**src/rtl/button_reader.sv**
```systemverilog
// button_reader: 2-FF synchronizer, debounce FSM, long-press timer and press counter for one push-button.
// Define BUTTON_READER_AUTO_REPEAT_EN to add the REPEAT_PULSE auto-repeat output.
module button_reader #(
    parameter int CLK_FREQ    = 12_000_000,
    parameter int DEBOUNCE_MS = 20,
    parameter int LONG_MS     = 1000,
    parameter int REPEAT_MS   = 200,
    parameter int ACTIVE_LOW  = 0
) (
    input  logic       CLK,
    input  logic       RST,
    input  logic       BTN_IN,
    output logic       BTN_LEVEL,
    output logic       PRESS_PULSE,
    output logic       RELEASE_PULSE,
    output logic       LONG_PULSE,
`ifdef BUTTON_READER_AUTO_REPEAT_EN
    output logic       REPEAT_PULSE,
`endif
    output logic [7:0] PRESS_COUNT
);

    localparam int DEB_CYCLES  = (CLK_FREQ / 1000) * DEBOUNCE_MS;
    localparam int LONG_CYCLES = (CLK_FREQ / 1000) * LONG_MS;
    localparam int REP_CYCLES  = (CLK_FREQ / 1000) * REPEAT_MS;
    localparam int DEB_W       = $clog2(DEB_CYCLES) + 1;
    localparam int HOLD_W      = $clog2(LONG_CYCLES) + 1;

    localparam logic [DEB_W-1:0]  DEB_LAST  = DEB_W'(DEB_CYCLES - 1);
    localparam logic [HOLD_W-1:0] HOLD_LAST = HOLD_W'(LONG_CYCLES - 1);
    localparam logic              REL_RAW   = (ACTIVE_LOW != 0);

    if (DEB_CYCLES < 2 || LONG_CYCLES < 2 || REP_CYCLES < 2) begin : g_param_check
        $error("button_reader: derived cycle counts must be >= 2");
    end

    typedef enum logic [1:0] {
        S_RELEASED,
        S_PRESS_DEB,
        S_HELD,
        S_RELEASE_DEB
    } state_t;

    state_t             state_q, state_d;
    logic               sync1_q, sync1_d;
    logic               sync2_q, sync2_d;
    logic [DEB_W-1:0]   deb_cnt_q, deb_cnt_d;
    logic [HOLD_W-1:0]  hold_cnt_q, hold_cnt_d;
    logic               long_done_q, long_done_d;
    logic               level_q, level_d;
    logic               press_q, press_d;
    logic               release_q, release_d;
    logic               long_q, long_d;
    logic [7:0]         count_q, count_d;
    logic               btn_s;

`ifdef BUTTON_READER_AUTO_REPEAT_EN
    localparam int REP_W = $clog2(REP_CYCLES) + 1;
    localparam logic [REP_W-1:0] REP_LAST = REP_W'(REP_CYCLES - 1);

    logic               rep_active_q, rep_active_d;
    logic [REP_W-1:0]   rep_cnt_q, rep_cnt_d;
    logic               repeat_q, repeat_d;
`endif

    assign btn_s = sync2_q ^ REL_RAW;

    always_comb begin
        sync1_d     = BTN_IN;
        sync2_d     = sync1_q;
        state_d     = state_q;
        deb_cnt_d   = deb_cnt_q;
        hold_cnt_d  = hold_cnt_q;
        long_done_d = long_done_q;
        level_d     = level_q;
        press_d     = 1'b0;
        release_d   = 1'b0;
        long_d      = 1'b0;
        count_d     = count_q;
`ifdef BUTTON_READER_AUTO_REPEAT_EN
        rep_active_d = rep_active_q;
        rep_cnt_d    = rep_cnt_q;
        repeat_d     = 1'b0;
`endif

        unique case (state_q)
            S_RELEASED: begin
                if (btn_s) begin
                    state_d   = S_PRESS_DEB;
                    deb_cnt_d = '0;
                end
            end
            S_PRESS_DEB: begin
                if (!btn_s) begin
                    state_d   = S_RELEASED;
                    deb_cnt_d = '0;
                end else if (deb_cnt_q == DEB_LAST) begin
                    state_d     = S_HELD;
                    level_d     = 1'b1;
                    press_d     = 1'b1;
                    count_d     = count_q + 8'd1;
                    hold_cnt_d  = '0;
                    long_done_d = 1'b0;
`ifdef BUTTON_READER_AUTO_REPEAT_EN
                    rep_active_d = 1'b0;
                    rep_cnt_d    = '0;
`endif
                end else begin
                    deb_cnt_d = deb_cnt_q + DEB_W'(1);
                end
            end
            S_HELD: begin
                // hold_cnt saturates at the long-press threshold; long_done stops a second pulse
                if (hold_cnt_q != HOLD_LAST) begin
                    hold_cnt_d = hold_cnt_q + HOLD_W'(1);
                end
                if (hold_cnt_q == HOLD_LAST && !long_done_q) begin
                    long_d      = 1'b1;
                    long_done_d = 1'b1;
`ifdef BUTTON_READER_AUTO_REPEAT_EN
                    rep_active_d = 1'b1;
                    rep_cnt_d    = '0;
                end else if (rep_active_q) begin
                    if (rep_cnt_q == REP_LAST) begin
                        repeat_d  = 1'b1;
                        rep_cnt_d = '0;
                        count_d   = count_q + 8'd1;
                    end else begin
                        rep_cnt_d = rep_cnt_q + REP_W'(1);
                    end
`endif
                end
                if (!btn_s) begin
                    state_d   = S_RELEASE_DEB;
                    deb_cnt_d = '0;
                end
            end
            S_RELEASE_DEB: begin
                if (btn_s) begin
                    state_d = S_HELD;
                end else if (deb_cnt_q == DEB_LAST) begin
                    state_d   = S_RELEASED;
                    level_d   = 1'b0;
                    release_d = 1'b1;
`ifdef BUTTON_READER_AUTO_REPEAT_EN
                    rep_active_d = 1'b0;
                    rep_cnt_d    = '0;
`endif
                end else begin
                    deb_cnt_d = deb_cnt_q + DEB_W'(1);
                end
            end
        endcase
    end

    always_ff @(posedge CLK or posedge RST) begin
        if (RST) begin
            sync1_q     <= REL_RAW;
            sync2_q     <= REL_RAW;
            state_q     <= S_RELEASED;
            deb_cnt_q   <= '0;
            hold_cnt_q  <= '0;
            long_done_q <= 1'b0;
            level_q     <= 1'b0;
            press_q     <= 1'b0;
            release_q   <= 1'b0;
            long_q      <= 1'b0;
            count_q     <= '0;
`ifdef BUTTON_READER_AUTO_REPEAT_EN
            rep_active_q <= 1'b0;
            rep_cnt_q    <= '0;
            repeat_q     <= 1'b0;
`endif
        end else begin
            sync1_q     <= sync1_d;
            sync2_q     <= sync2_d;
            state_q     <= state_d;
            deb_cnt_q   <= deb_cnt_d;
            hold_cnt_q  <= hold_cnt_d;
            long_done_q <= long_done_d;
            level_q     <= level_d;
            press_q     <= press_d;
            release_q   <= release_d;
            long_q      <= long_d;
            count_q     <= count_d;
`ifdef BUTTON_READER_AUTO_REPEAT_EN
            rep_active_q <= rep_active_d;
            rep_cnt_q    <= rep_cnt_d;
            repeat_q     <= repeat_d;
`endif
        end
    end

    assign BTN_LEVEL     = level_q;
    assign PRESS_PULSE   = press_q;
    assign RELEASE_PULSE = release_q;
    assign LONG_PULSE    = long_q;
    assign PRESS_COUNT   = count_q;
`ifdef BUTTON_READER_AUTO_REPEAT_EN
    assign REPEAT_PULSE  = repeat_q;
`endif

endmodule
```
**config.mk**
```make
export PLATFORM = asap7
export DESIGN_NAME = button_reader
export DESIGN_NICKNAME = d
export VERILOG_FILES = /design/src/rtl/button_reader.sv
export SDC_FILE = /design/constraint.sdc
export NUM_CORES = 1
export LEC_CHECK = 0
export BUFFER_PORTS_ARGS = -buffer_cell BUFx2_ASAP7_75t_R
export CAP_MARGIN = 20
export CORE_ASPECT_RATIO = 2
export CORE_MARGIN = 1
export CORE_UTILIZATION = 60
export CORNER = TC
export DETAILED_ROUTE_END_ITERATION = 12
export PLACE_DENSITY = 0.8
export SETUP_SLACK_MARGIN = 10.0
export SLEW_MARGIN = 30
export SYNTH_ARGS = -nofsm -noshare
export SYNTH_HDL_FRONTEND = slang
export SYNTH_SLANG_ARGS = --single-unit
```
**constraint.sdc**
```tcl
# times in ps, capacitances in fF
create_clock -name CLK -period 1050 [get_ports CLK]
set_input_delay 157.5 -clock CLK [delete_from_list [all_inputs] [get_ports CLK]]
set_output_delay 157.5 -clock CLK [all_outputs]
set_load 2 [all_outputs]
```
==> impl_metrics.tcl <==
set metrics [dict create \
    tns_ps 0 \
    core_sq_um 80.2 \
    cts_setup_buffers 0 \
    track_usage 0.0861 \
    wl_m3_um 418 \
    viasPerCell 6.43 \
    yosysUniqueCellTypes 31 \
    n_antenna_cell 0 \
    fillers 395 \
    first_global_vias 3043 \
    holdWs_ps 48.2 \
    slew_headroom 0.448 \
    port_buffers 14 \
    postRouteAntennaNets 0 \
    yosys_register_bits 61 \
    power_density_nw_per_um2 1720 \
    tightest_slew_ps 177 \
    startpoint "hold_cnt_q[0]" \
    startpoint_type "flip-flop" \
    p_total_mw 0.0965 \
    synthCells 344 \
    outcome "complete, no violations" \
    whs_path_depth 1 \
    finalCriticalPeriod_ps 391 \
    cp_cell_sequence "OR3x1 > OR3x1 > OR5x1 > OAI21x1 > OA211x2 > AO21x1" \
    critical_path.slowest_cell "DFFASRHQNx1" \
    rr_worst_depth 6 \
    cp.required_ps 1094 \
    hpwl_um 579 \
    rows 47 \
    avgSynthCellArea_sq_um 0.142 \
    finClkSkew_ps 4.04 \
    total_leakage_power_nw 39.7 \
    reg2reg_to "hold_cnt_q[18]" \
    worst_setup_path_end_kind "flip-flop" \
    hold_buffers 0 \
    critPathBufInv 0 \
    wl_per_cell_um 1.55 \
    cp.arrival_ps 435 \
    ys_seq_area_frac 0.473 \
    r2r_slack_ps 659 \
    numCtsBuffers 9 \
    drt_iter0_drc 95 \
    syn2layout_area_growth_pct 14.7 \
    io_pins 15 \
    cp_slowest_stage_delay_ps 78 \
    die_height_um 14.8 \
    ctsRootBufferMaster "BUFx4" \
    cap_violations 0 \
    gp_congestion 0.500 \
    rsz0062_at_grt "no" \
    nets 419 \
    reg2reg_from "hold_cnt_q[0]" \
    fin_crit_sh 0.372 \
    htreeDepth 3 \
    start_util 0.610 \
    die_width_um 8.39 \
    synthesis.area_sq_um 48.9 \
    grt_max_degree 62 \
    vias 3309 \
    report.final.slew_viol_count 0 \
    drive_gt1_frac 0.223 \
    cts_tree "built" \
    cts.clk_slew.worst_paths_ps 20 \
    path_max_fanout 13 \
    setup_viol 0 \
    cp_top_family "simple AND/OR/NAND/NOR gates" \
    clkSinkCount 61 \
    crit_end "hold_cnt_q[18]" \
    grt_overflow 0 \
    firstDrtPassIters 3 \
    insertion_delay_ps 61 \
    drc 0 \
    finalHoldViolCount 0 \
    cp.depth 6 \
    grt_pass1_wl_um 1360 \
    cts_resized 0 \
    max_freq_ghz 2.56 \
    hold_path_class "reg -> reg" \
    drt_wl_total_um 798 \
    ir_drop_v 0.000417 \
    crit_top_cell "OR3x1" \
    drt-m2-wl_um 296 \
    criticalPathCategory "reg -> reg" \
    cts_buffer_depth 2 \
    die_area_sq_um 124 \
    yosys_warnings 1 \
    m4WireLength_um 67 \
]
per-stage QoR:
stage          setup WS [ps]  area, sq um  cells   util
2_1_floorplan            683         51.6    404      -
3_3_place_gp             672         54.3    499  0.678
3_5_place_dp             665         54.3    499  0.678
4_1_cts                  661         56.1    515  0.700
5_1_grt                  651         56.1    515  0.700
6_report                 659         56.1    515  0.700
cells in the mapped netlist:
cell type | n | area, sq um
INVx1 | 46 | 2.01
NAND3x1 | 1 | 0.160
XOR2x2 | 3 | 0.481
OR2x2 | 15 | 1.31
NOR2x1 | 13 | 1.14
OA21x2 | 11 | 1.12
AO221x1 | 1 | 0.146
NAND2x2 | 1 | 0.146
AND5x1 | 1 | 0.117
OR5x1 | 11 | 1.28
XNOR2x2 | 10 | 1.60
NAND2x1 | 19 | 1.66
OR3x1 | 27 | 2.36
AOI22x1 | 2 | 0.292
AO21x1 | 19 | 1.66
AND2x2 | 12 | 1.05
TIEHIx1 | 1 | 0.0437
AND2x4 | 1 | 0.146
OAI22x1 | 1 | 0.146
AND4x1 | 3 | 0.306
DFFASRHQNx1 | 61 | 23.1
BUFx2 | 9 | 0.656
OR4x1 | 20 | 2.04
AND3x1 | 19 | 1.66
AND3x2 | 2 | 0.204
OAI21x1 | 16 | 1.87
AOI21x1 | 4 | 0.467
AO32x1 | 1 | 0.117
NOR3x1 | 2 | 0.321
BUFx3 | 4 | 0.350
OA211x2 | 8 | 0.933
flip-flops by register name (all words and copies together) (netlist names), 2 cells and up:
| name | count |
|---|---|
| deb_cnt_q | 19 |
| PRESS_COUNT | 8 |
| state_q | 2 |
| hold_cnt_q | 25 |
cell type report:
cell class,count,area [sq um],area share
clock buffers,16,1.76,0.0314
multi-input cells,223,22.7,0.405
well taps,94,2.74,0.0489
inverters,46,2.04,0.0364
tie cells,61,2.67,0.0476
repair buffers,14,1.02,0.0182
flip-flops and latches,61,23.1,0.412
logic make-up after synthesis:
kind of cell           after synthesis  share of synthesized area
AO/OA/AOI/OAI                       63                      0.138
other                                1                   0.000894
XOR/XNOR                            13                     0.0426
buffers and inverters               59                     0.0617
AND/OR/NAND/NOR                    147                      0.284
flip-flops                          61                      0.473
per-layer routing:
metal | part of all wire | track usage | vias to the layer above
M1 | - | - | 1269
M2 | 0.37 | 0.195 | 1834
M3 | 0.52 | 0.172 | 188
M4 | 0.084 | 0.0257 | 18
M5 | 0.020 | 0.0308 | 0
M6 | 0 | 0 | 0
M7 | 0 | 0 | -
report_power, final:
group	internal (mW)	switching [mW]
sequential	0.0384	0.000674
clock	0.0293	0.0226
combinational	0.00116	0.00432
total	0.0689	0.0276
worst min path at each step:
stage,slack (ps),startpoint,end
after floorplan,47,sync1_q,btn_s
after global placement,48,sync1_q,btn_s
after detailed placement,49,sync1_q,btn_s
after CTS,49,sync1_q,btn_s
after global routing,50,sync1_q,btn_s
final,48,sync1_q,btn_s
placed cells by master, fill, tap and decap left out, drive strengths merged, types with 15 or more instances in the layout:
cell       count
AND3          21
AO21          19
BUF           30
DFFASRHQN     61
INV           46
NAND2         20
OAI21         16
OR2           15
OR3           27
OR4           20
TIEHI         61
Note: power is estimated with default switching activity, not from simulation.
